===== config.mk =====
export PLATFORM = asap7
export DESIGN_NAME = axi_lite_arbiter
export DESIGN_NICKNAME = d
export VERILOG_FILES = /design/src/rtl/axi_lite_arbiter.sv
export SDC_FILE = /design/constraint.sdc
export NUM_CORES = 1
export LEC_CHECK = 0
export ABC_AREA = 1
export BUFFER_PORTS_ARGS = -buffer_cell BUFx2_ASAP7_75t_R
export CAP_MARGIN = 20
export CORE_MARGIN = 1.2
export CORE_UTILIZATION = 25
export CORNER = TC
export DETAILED_ROUTE_END_ITERATION = 10
export MAX_ROUTING_LAYER = M5
export REMOVE_ABC_BUFFERS = 1
export SYNTH_ARGS = -nofsm -noshare
export SYNTH_HDL_FRONTEND = slang
export SYNTH_SLANG_ARGS = --single-unit

===== constraint.sdc =====
# times in ps, capacitances in fF
create_clock -name clock -period 221 [get_ports clock]
set_input_delay 11.05 -clock clock [delete_from_list [all_inputs] [get_ports clock]]
set_output_delay 11.05 -clock clock [all_outputs]
set_load 5 [all_outputs]

===== src/rtl/axi_lite_arbiter.sv =====
// Two-master, one-slave AXI4-Lite arbiter: one transaction in flight, round-robin grant
// held from address phase through response handshake.
module axi_lite_arbiter (
    input  logic        clock,
    input  logic        reset,

    input  logic        m0_ARvalid,
    input  logic [31:0] m0_ARdata,
    input  logic [2:0]  m0_ARprot,
    input  logic        m0_RReady,
    output logic        m0_ARready,
    output logic        m0_Rvalid,
    output logic [31:0] m0_Rdata,
    input  logic        m0_AWvalid,
    input  logic [31:0] m0_AWdata,
    input  logic [2:0]  m0_AWprot,
    input  logic        m0_Wvalid,
    input  logic [31:0] m0_Wdata,
    input  logic [3:0]  m0_Wstrb,
    input  logic        m0_Bready,
    output logic        m0_AWready,
    output logic        m0_Wready,
    output logic        m0_Bvalid,

    input  logic        m1_ARvalid,
    input  logic [31:0] m1_ARdata,
    input  logic [2:0]  m1_ARprot,
    input  logic        m1_RReady,
    output logic        m1_ARready,
    output logic        m1_Rvalid,
    output logic [31:0] m1_Rdata,
    input  logic        m1_AWvalid,
    input  logic [31:0] m1_AWdata,
    input  logic [2:0]  m1_AWprot,
    input  logic        m1_Wvalid,
    input  logic [31:0] m1_Wdata,
    input  logic [3:0]  m1_Wstrb,
    input  logic        m1_Bready,
    output logic        m1_AWready,
    output logic        m1_Wready,
    output logic        m1_Bvalid,

    output logic        s_ARvalid,
    output logic [31:0] s_ARdata,
    output logic [2:0]  s_ARprot,
    output logic        s_RReady,
    output logic        s_AWvalid,
    output logic [31:0] s_AWdata,
    output logic [2:0]  s_AWprot,
    output logic        s_Wvalid,
    output logic [31:0] s_Wdata,
    output logic [3:0]  s_Wstrb,
    output logic        s_Bready,
    input  logic        s_ARready,
    input  logic        s_Rvalid,
    input  logic [31:0] s_Rdata,
    input  logic        s_AWready,
    input  logic        s_Wready,
    input  logic        s_Bvalid,

    output logic [1:0]  grant,
    output logic        busy
);

    typedef enum logic [2:0] {IDLE, RD_ADDR, RD_RESP, WR_REQ, WR_RESP} state_t;

    state_t state, state_nx;
    logic   owner, owner_nx;
    logic   last, last_nx;
    logic   aw_done, aw_done_nx;
    logic   w_done, w_done_nx;
    logic   req0, req1, sel;
    logic   aw_hs, w_hs;

    // Owner-side view of the master inputs
    logic        o_ARvalid, o_RReady, o_AWvalid, o_Wvalid, o_Bready;
    logic [31:0] o_ARdata, o_AWdata, o_Wdata;
    logic [2:0]  o_ARprot, o_AWprot;
    logic [3:0]  o_Wstrb;

    // Owner-side outputs before demultiplexing to the masters
    logic        o_ARready, o_Rvalid, o_AWready, o_Wready, o_Bvalid;
    logic [31:0] o_Rdata;

    assign req0 = m0_ARvalid | m0_AWvalid;
    assign req1 = m1_ARvalid | m1_AWvalid;
    assign sel  = (req0 & req1) ? ~last : req1;

    always_comb begin
        o_ARvalid = owner ? m1_ARvalid : m0_ARvalid;
        o_ARdata  = owner ? m1_ARdata  : m0_ARdata;
        o_ARprot  = owner ? m1_ARprot  : m0_ARprot;
        o_RReady  = owner ? m1_RReady  : m0_RReady;
        o_AWvalid = owner ? m1_AWvalid : m0_AWvalid;
        o_AWdata  = owner ? m1_AWdata  : m0_AWdata;
        o_AWprot  = owner ? m1_AWprot  : m0_AWprot;
        o_Wvalid  = owner ? m1_Wvalid  : m0_Wvalid;
        o_Wdata   = owner ? m1_Wdata   : m0_Wdata;
        o_Wstrb   = owner ? m1_Wstrb   : m0_Wstrb;
        o_Bready  = owner ? m1_Bready  : m0_Bready;
    end

    assign aw_hs = o_AWvalid & ~aw_done & s_AWready;
    assign w_hs  = o_Wvalid  & ~w_done  & s_Wready;

    always_ff @(posedge clock) begin
        if (reset) begin
            state   <= IDLE;
            owner   <= 1'b0;
            last    <= 1'b1;
            aw_done <= 1'b0;
            w_done  <= 1'b0;
        end else begin
            state   <= state_nx;
            owner   <= owner_nx;
            last    <= last_nx;
            aw_done <= aw_done_nx;
            w_done  <= w_done_nx;
        end
    end

    always_comb begin
        state_nx   = state;
        owner_nx   = owner;
        last_nx    = last;
        aw_done_nx = aw_done;
        w_done_nx  = w_done;
        unique case (state)
            IDLE: begin
                aw_done_nx = 1'b0;
                w_done_nx  = 1'b0;
                if (req0 | req1) begin
                    owner_nx = sel;
                    last_nx  = sel;
                    state_nx = (sel ? m1_ARvalid : m0_ARvalid) ? RD_ADDR : WR_REQ;
                end
            end
            RD_ADDR: if (o_ARvalid & s_ARready) state_nx = RD_RESP;
            RD_RESP: if (s_Rvalid & o_RReady)   state_nx = IDLE;
            WR_REQ: begin
                aw_done_nx = aw_done | aw_hs;
                w_done_nx  = w_done | w_hs;
                if (aw_done_nx & w_done_nx) state_nx = WR_RESP;
            end
            WR_RESP: if (s_Bvalid & o_Bready)   state_nx = IDLE;
            default: state_nx = IDLE;
        endcase
    end

    always_comb begin
        s_ARvalid = 1'b0;
        s_ARdata  = '0;
        s_ARprot  = '0;
        s_RReady  = 1'b0;
        s_AWvalid = 1'b0;
        s_AWdata  = '0;
        s_AWprot  = '0;
        s_Wvalid  = 1'b0;
        s_Wdata   = '0;
        s_Wstrb   = '0;
        s_Bready  = 1'b0;
        o_ARready = 1'b0;
        o_Rvalid  = 1'b0;
        o_Rdata   = '0;
        o_AWready = 1'b0;
        o_Wready  = 1'b0;
        o_Bvalid  = 1'b0;
        unique case (state)
            RD_ADDR: begin
                s_ARvalid = o_ARvalid;
                s_ARdata  = o_ARdata;
                s_ARprot  = o_ARprot;
                o_ARready = s_ARready;
            end
            RD_RESP: begin
                s_RReady = o_RReady;
                o_Rvalid = s_Rvalid;
                o_Rdata  = s_Rdata;
            end
            WR_REQ: begin
                // Each channel is masked once its handshake has happened
                s_AWvalid = o_AWvalid & ~aw_done;
                s_AWdata  = o_AWdata;
                s_AWprot  = o_AWprot;
                o_AWready = s_AWready & ~aw_done;
                s_Wvalid  = o_Wvalid & ~w_done;
                s_Wdata   = o_Wdata;
                s_Wstrb   = o_Wstrb;
                o_Wready  = s_Wready & ~w_done;
            end
            WR_RESP: begin
                s_Bready = o_Bready;
                o_Bvalid = s_Bvalid;
            end
            default: ;
        endcase
    end

    assign m0_ARready = o_ARready & ~owner;
    assign m0_Rvalid  = o_Rvalid  & ~owner;
    assign m0_Rdata   = owner ? '0 : o_Rdata;
    assign m0_AWready = o_AWready & ~owner;
    assign m0_Wready  = o_Wready  & ~owner;
    assign m0_Bvalid  = o_Bvalid  & ~owner;

    assign m1_ARready = o_ARready & owner;
    assign m1_Rvalid  = o_Rvalid  & owner;
    assign m1_Rdata   = owner ? o_Rdata : '0;
    assign m1_AWready = o_AWready & owner;
    assign m1_Wready  = o_Wready  & owner;
    assign m1_Bvalid  = o_Bvalid  & owner;

    assign busy  = (state != IDLE);
    assign grant = busy ? (owner ? 2'b10 : 2'b01) : 2'b00;

endmodule


==> results of run 1 <==
==> area by class of cell <==
| type | instances | area share [%] |
|---|---|---|
| inverters | 17 | 0.878 |
| clock buffers | 4 | 0.331 |
| well taps | 102 | 2.60 |
| flip-flops and latches | 7 | 1.81 |
| multi-input cells | 454 | 41.4 |
| repair buffers | 562 | 53.0 |
==> worst max-delay path by stage <==
stage / end / slack [ps]
floorplan: state[1] / -513
global placement: s_Wdata[6] / -34
detailed placement: s_Wdata[6] / -36
CTS: s_Wdata[28] / -66
global route: s_Wdata[28] / -76
finish: s_Wdata[28] / -71
==> cell families (layout without fill, tap and decap cells) <==
group                  Yosys count  after routing  share of synthesized area, %
AOI/OAI and AO/OA              124            124                          23.6
buffers and inverters           70            583                          11.3
DFF                              7              7                          4.18
and+or+nand+nor                329            330                          61.0
==> placed cells by master, fill, tap and decap left out <==
master    netlist  routed
AND2x2        217     128
AND2x4          0      89
AND3x1         74      72
AND3x4          1       4
AND4x1          6       6
AO21x1        109     109
AO31x2          2       2
AOI21x1         7       7
BUFx12f         1      39
BUFx16f         0       1
BUFx2          32     264
BUFx3          14     110
BUFx4           0       7
BUFx4f          3       4
BUFx6f          3     141
DFFHQNx1        7       6
DFFHQNx3        0       1
INVx1          13       9
INVx2           2       4
INVx3           1       2
INVx4           0       1
INVx8           1       1
NAND2x1        12       8
NAND2x2         3       7
NAND3x1         3       1
NAND3x2         1       3
NOR2x1          6       6
NOR2x2          2       2
NOR3x1          1       1
OA21x2          1       1
OAI21x1         5       5
OR2x2           3       3
==> routing by layer <==
metal,GRT usage (%),vias to the layer above
M2,23.2,3258
M7,-,-
M3,19.9,582
M1,-,2765
M5,7.99,0
M4,5.13,323
M6,-,0
==> repair_timing <==
item	4_1_cts	5_1_grt
hold buffers	2	0
pin swaps	96	54
gates resized for setup	586	62
endpoints found under the setup margin	191	195
hold endpoints to repair	2	0
setup buffers	30	10
gates cloned	28	4
==> state kept, by name, indices dropped and copies added, names as in the netlist <==
| register | flops |
|---|---|
| state | 3 |
| last | 1 |
| w_done | 1 |
| aw_done | 1 |
| owner | 1 |
==> power groups by stage <==
stage | sequential [W] | clock [W] | combinational (W)
after floorplan | 0.000109 | 0 | 0.000863
after global routing | 0.0000618 | 0.0000454 | 0.00212
after detailed placement | 0.0000679 | 0 | 0.00135
after global placement | 0.0000674 | 0 | 0.00135
after CTS | 0.0000614 | 0.0000432 | 0.00196
final | 0.0000615 | 0.0000430 | 0.00205
==> worst max-delay path, stage by stage, from the launching register on <==
cell and delay (ps):
DFFHQNx3 72, BUFx6f 29, BUFx12f 22, BUFx12f 19, AND2x4 17, AO21x1 27, AND2x2 24, BUFx6f 19
==> stage by stage <==
stage / setup TNS [ps] / setup WS, ps / hold slack (ps) / utilization [%] / total power, W
3_5_place_dp: -3363 / -36.0 / 28.2 / 44.4 / 0.00142
5_1_grt: -12257 / -76.5 / 9.01 / 59.7 / 0.00223
4_1_cts: -10600 / -65.7 / 9.41 / 57.7 / 0.00206
3_3_place_gp: -3203 / -34.2 / 27.8 / 44.4 / 0.00142
2_1_floorplan: -78126 / -513 / 5.76 / - / 0.000972
6_report: -10947 / -70.9 / 8.49 / 59.7 / 0.00216
==> metrics.csv, run 1 <==
metric;value;unit
run_status;finished with violations;
violations;setup timing;
arrival;281;ps
grt_pass1_vias;6931;
seq_power_share;2.9;%
firstDrtPassIters;4;
routed.top_layer;M5;
required;210;ps
drt-total-wl;2.70;mm
layout.cells.non_filler;1146;
drv_slew;0;
via_count;6928;
p_clk_share;2.0;%
syn-instance-count;530;
htreeDepth;1;
place_congestion;0.658;
syn_to_final_growth;135;%
multi_input_area;47.4;um^2
worst_slack;-70.9;ps
drive_gt1_share;78.0;%
ys.flop_type;DFFHQNx1;
setup_viol;193;
stdcell_area;115;um^2
crit_path_end_kind;primary output;
die_area;268;um^2
wl_per_cell;2.35;um
start_util;25.5;%
worst_slew_pin_slew;51.3;ps
synthArstFlopShare;0;%
critPathLaunchType;flip-flop;
die_w;16.4;um
rsz0062_at_grt;yes;
diodes;0;
r2r-end;state[1];
p_int;0.00124;W
num-fill-cells;1059;
viasPerCell;6.05;
power_density;18800;mW/mm^2
holdPathStages;3;
worstSkewPairLatency;46;ps
cts_buffer_depth;2;
seqCellArea;2.07;um^2
grt_max_degree;28;
peakVddDrop;0.00457;V
drv_cap;0;
yosysTopAreaCell;AND2x2;
root_buffer;BUFx4;
cts_tree;done;
numCtsBuffers;3;
wl_m2;922;um
io_buffers;448;
postRouteAntennaNets;0;
drtIter0Drc;68;
regToRegStartpoint;owner;
yosys_warnings;1;
min_path_type;input port to flip-flop;
placed_cells;1072;
reg2reg_slack;-51;ps
switching_share;42.5;%
core;192;um^2
clock_skew;1.29;ps
slew_headroom;84.0;%
final.min_clock_period;292;ps
rows;51;
fin_nets;1306;
cp-startpoint;owner;
wl_m4;309;um
post-dp-hpwl;2.03;mm
synthTopCellsByCount;217 x AND2x2, 109 x AO21x1, 74 x AND3x1, 32 x BUFx2, 14 x BUFx3;
grt_pass1_wl;3.83;mm
ys_seq_area_share;4.18;%
p_leak;165;nW
path_max_fanout;5;
synth.most_common_cell;AND2x2;
p_comb_share;95.2;%
synth_top_area_share;38.9;%
netlist_area;48.8;um^2
switching_power;0.000916;W
hp-start;s_AWready;
synth-seq-cells;7;
reg2reg_depth;9;
crit_type;flip-flop to primary output;
synth_area_per_cell;0.0921;um^2
placed_area;85.1;um^2
holdPathEnd;aw_done;
m3_length;1.08;mm
track_usage;14.7;%
fmax;3430;MHz
ios;449;
die_h;16.4;um
finalCritPeriodShare;132;%
grt_overflow;0;
cts_sinks;7;
yosysUniqueCellTypes;27;
clk_pin_slew;13;ps
synth_area_leaders;AND2x2 39%, AO21x1 20%, AND3x1 13%;
drc;0;
finalHoldViolCount;0;
No activity file was read; power rests on OpenSTA's default activity.
==> run 2, diff against run 1 <==
- CELL_PAD_IN_SITES_DETAIL_PLACEMENT: unset -> 1
- CELL_PAD_IN_SITES_GLOBAL_PLACEMENT: unset -> 1
- CORE_UTILIZATION: 25 -> 21
- PLACE_DENSITY_LB_ADDON: unset -> 0.1
==> run 2 against run 1 <==
Power fell by 15%. Cell count shrank 2.8%. Fmax increased by 2.4%. Worst setup slack better by 6.9 ps. The run still ends with setup timing unresolved. Utilization decreased by 15 points. Final area decreased by 12%. Highest routed layer unchanged. Critical path type unchanged. Critical path depth is 1 lower. Clock-buffer cell count is the same. Global-route usage is 1.4 points lower. Clock skew is 0.29 ps lower.
==> metrics.csv, run 2 (synthesized netlist as in run 1, its figures left out) <==
metric;value;unit
globalRoutem2Util;18.8;%
diodes;0;
cts_sinks;7;
post-dp-hpwl;2.27;mm
stdcell_area;101;um^2
wl_per_cell;2.58;um
finalCritPeriodShare;129;%
place_congestion;0.639;
grt_overflow;0;
worst_slew_pin_slew;53.0;ps
grt_pass1_wl;3.93;mm
htreeDepth;1;
postRouteAntennaNets;0;
track_usage;13.4;%
clk_pin_slew;13;ps
run_status;finished with violations;
setup_viol;192;
die_w;17.6;um
syn_to_final_growth;106;%
p_leak;135;nW
via_count;6808;
drtIter0Drc;115;
rsz0062_at_grt;yes;
final_common_cell;BUFx2;
clock_skew;0.991;ps
required;210;ps
drt-total-wl;2.87;mm
ios;449;
root_buffer;BUFx4;
seqCellArea;2.08;um^2
fmax;3510;MHz
worst_slack;-64.0;ps
crit_type;flip-flop to primary output;
numCtsBuffers;3;
drv_cap;0;
worstSkewPairLatency;46;ps
grt_max_degree;24;
grt_pass1_vias;6941;
path_max_fanout;15;
largest_reg_flops;3;
cts_tree;done;
power_density;18100;mW/mm^2
slew_headroom;83.4;%
layout_common_cells;288 x BUFx2, 199 x AND2x2, 117 x BUFx3, 109 x AO21x1, 80 x BUFx6f;
arrival;274;ps
tns;-10188;ps
largest-register;state;
crit_path_end_kind;primary output;
min_path_type;input port to flip-flop;
rows;55;
finalHoldViolCount;0;
die_h;17.6;um
peakVddDrop;0.00502;V
placed_area;85.0;um^2
use_m3;17.3;%
drive_gt1_share;76.1;%
grt-busiest-layer;M2;
firstDrtPassIters;4;
drc;0;
fin_util;44.7;%
multi_input_area;42.6;um^2
start_util;21.7;%
core;225;um^2
io_buffers;448;
fin_nets;1266;
cts_buffer_depth;2;
violations;setup timing;
num-fill-cells;1734;
reg2reg_slack;-56;ps
viasPerCell;6.11;
drv_slew;0;
final.min_clock_period;285;ps
die_area;311;um^2
grt_util_m4;6.42;%
critPathLaunchType;flip-flop;
## run 2: area by class of cell
type / instances / share of cell area, %
well taps: 110 / 3.19
inverters: 17 / 0.971
repair buffers: 520 / 50.8
repair inverters: 1 / 0.188
flip-flops and latches: 7 / 2.07
clock buffers: 4 / 0.377
multi-input cells: 455 / 42.4
## run 2: final timing paths
| kind | start | cells past startpoint | endpoint |
|---|---|---|---|
| max | owner | 6 | s_ARdata[30] |
| min | s_AWready | 3 | aw_done |
| max reg2reg | owner | 11 | state[1] |
| min reg2reg | last | 2 | last |
## run 2: power by group
group | total (W) | switching (W) | leakage (nW) | internal [W]
clock network | 0.0000432 | 0.0000146 | 0.426 | 0.0000286
logic | 0.00172 | 0.000815 | 133 | 0.000902
registers | 0.0000644 | 0.00000982 | 1.72 | 0.0000545
total | 0.00182 | 0.000839 | 135 | 0.000985
## run 2: through the flow
stage                     total power [W]  setup slack, ps  hold WS [ps]  std cells
final                             0.00182            -64.0          10.3       1114
after global routing              0.00190            -71.2          10.7       1114
after CTS                         0.00172            -65.7          9.27       1101
after detailed placement          0.00142            -25.9          29.5       1075
after global placement            0.00142            -23.8          28.7       1075
after floorplan                  0.000972             -513          5.76        477
## run 2: critical path, stage by stage (launching register included)
cell and delay [ps]:
DFFHQNx3 84, BUFx12f 32, INVx11 15, BUFx12f 22, AO21x1 24, AND2x2 23
BUFx6f 19
## run 2: layer usage
layer  vias to the layer above  part of all wire, %  wire, um
M1                        2688                    -         -
M2                        3206                   33       937
M3                         593                   37      1070
M4                         321                   13       377
M5                           0                   17       486
M6                           0                    0         0
M7                           -                    0         0
## run 2: timing repair
item / 4_1_cts / 5_1_grt
resized for setup: 279 / 108
cloned: 12 / 9
hold buffers: 2 / 0
setup buffers: 8 / 5
endpoints found under the hold margin: 2 / 0
endpoints found under the setup margin: 191 / 194
pin swaps: 28 / 26
==> run 3, diff against run 2 <==
- ABC_CLOCK_PERIOD_IN_PS: unset -> 221
- REMOVE_ABC_BUFFERS: 1 -> unset
==> run 3 against run 2 <==
The flow still finishes with violations (setup timing). Final area increased by 6.3%. Die area unchanged. Power rose by 6.1%. First-iteration DRC count decreased by 40%. Worst setup slack lost 2.7 ps. Via count is essentially flat. Hold slack lost 3.0 ps. Global-route usage up 0.053 points. Largest cell class unchanged. Largest power group unchanged. Highest routed layer unchanged.
==> metrics.csv, run 3 (synthesized netlist as in run 1, its figures left out) <==
metric;value;unit
drt-total-wl;2.95;mm
numCtsBuffers;3;
violations;setup timing;
worst_slack;-66.8;ps
run_status;finished with violations;
crit_type;flip-flop to primary output;
io_buffers;448;
largest_reg_flops;3;
reg2reg_slack;-62;ps
postRouteAntennaNets;0;
die_h;17.6;um
core;225;um^2
ios;449;
syn_to_final_growth;119;%
required;210;ps
htreeDepth;1;
synthesis.nets;791;
diodes;0;
cts_buffer_depth;2;
fmax;3480;MHz
regToRegStartpoint;owner;
grt_max_degree;24;
drive_gt1_share;81.1;%
die_area;311;um^2
place_congestion;0.609;
cpMostUsedCell;BUFx12f;
drv_slew;0;
peakVddDrop;0.00431;V
largest-register;state;
wl_per_cell;2.63;um
arrival;277;ps
firstDrtPassIters;4;
rows;55;
num-fill-cells;1699;
post-dp-hpwl;2.38;mm
fin_nets;1275;
die_w;17.6;um
finalCritPeriodShare;130;%
p_leak;150;nW
final.min_clock_period;288;ps
finalHoldViolCount;0;
setup_viol;193;
grt_pass1_vias;6699;
critPathLaunchType;flip-flop;
worst_slew_pin_slew;57.1;ps
cp_slowest_cell;DFFHQNx3;
hp-start;reset;
grt_pass1_wl;3.98;mm
drc;0;
slew_headroom;82.2;%
cts_tree;done;
via_count;6811;
endpoint;s_AWdata[24];
r2r-end;state[1];
drtIter0Drc;69;
drv_cap;0;
cpPeakStageDelay;82;ps
rsz0062_at_grt;yes;
viasPerCell;6.07;
root_buffer;BUFx4;
clk_pin_slew;14;ps
power;0.00194;W
min_path_type;input port to flip-flop;
reg2reg_depth;9;
final_common_cell;BUFx2;
clock_skew;1.82;ps
path_max_fanout;18;
pre_cts_slack;-25.8;ps
start_util;21.7;%
power_density;18100;mW/mm^2
track_usage;13.4;%
crit_chain;BUFx12f -> INVx13 -> BUFx12f -> AO21x1 -> AND2x2 -> BUFx4f;
hold_ws;7.26;ps
cp-startpoint;owner;
cts_sinks;7;
layout_common_cells;275 x BUFx2, 184 x AND2x2, 131 x BUFx6f, 109 x AO21x1, 83 x BUFx3;
crit_path_end_kind;primary output;
worstSkewPairLatency;46;ps
grt_overflow;0;
## run 3: changes by cell type in the layout (fill, tap and decap cells not counted), moves of 9 or more
cell / previous run / this run
AND2x2: 199 / 184
AND2x4: 18 / 33
AND3x1: 73 / 43
AND3x2: 2 / 25
BUFx2: 288 / 275
BUFx3: 117 / 83
BUFx4f: 8 / 17
BUFx6f: 80 / 131
## run 3: per-stage QoR
step | utilization (%) | setup TNS, ps | instance area [um^2] | std cells
6_report | 47.5 | -10466 | 107 | 1123
5_1_grt | 47.5 | -11790 | 107 | 1123
4_1_cts | 42.1 | -10502 | 94.8 | 1096
3_5_place_dp | 38.1 | -2406 | 85.9 | 1079
3_3_place_gp | 38.1 | -2104 | 85.9 | 1079
2_1_floorplan | - | -86.9 | 49.5 | 530
## run 3: power breakdown
part / internal, W / leakage, nW / switching, W / total [W]
logic: 0.000979 / 147 / 0.000846 / 0.00183
clock network: 0.0000286 / 0.426 / 0.0000146 / 0.0000432
registers: 0.0000558 / 1.82 / 0.0000110 / 0.0000667
## run 3: critical path: cells and delay by family, from the launching register on
| kind | cells | cell delay [ps] |
|---|---|---|
| buf+inv | 4 | 93 |
| compound gates | 1 | 24 |
| flops | 1 | 82 |
| simple gates | 1 | 21 |
## run 3: layout make-up
class / instances / area (um^2) / share of cell area [%]
Timing Repair Buffer: 530 / 54.9 / 51.3
Timing Repair inverter: 1 / 0.190 / 0.177
Sequential cell: 7 / 2.11 / 1.98
Multi-Input combinational cell: 454 / 45.1 / 42.2
Clock buffer: 4 / 0.379 / 0.354
Inverter: 17 / 1.08 / 1.01
Tap cell: 110 / 3.21 / 3.00
## run 3: worst min-delay path by stage
stage / endpoint / slack, ps / cells past startpoint
after CTS: state[0] / 7 / 4
after detailed placement: state[0] / 23 / 2
after global placement: state[0] / 23 / 2
final: state[0] / 7 / 4
after floorplan: state[0] / 4 / 1
after global routing: state[0] / 9 / 4
## run 3: per-layer routing
metal | share of wire [%] | track usage, % | wire (um)
M7 | 0 | - | 0
M6 | 0 | - | 0
M5 | 9.5 | 5.28 | 282
M4 | 17 | 7.55 | 501
M3 | 41 | 18.5 | 1200
M2 | 33 | 19.8 | 969
## run 3: timing repair
item,4_1_cts,5_1_grt
setup endpoints to repair,191,193
gates resized for setup,278,266
hold buffers,2,0
endpoints found under the hold margin,2,0
gates cloned,6,10
setup buffers,5,18
pin swaps,5,32
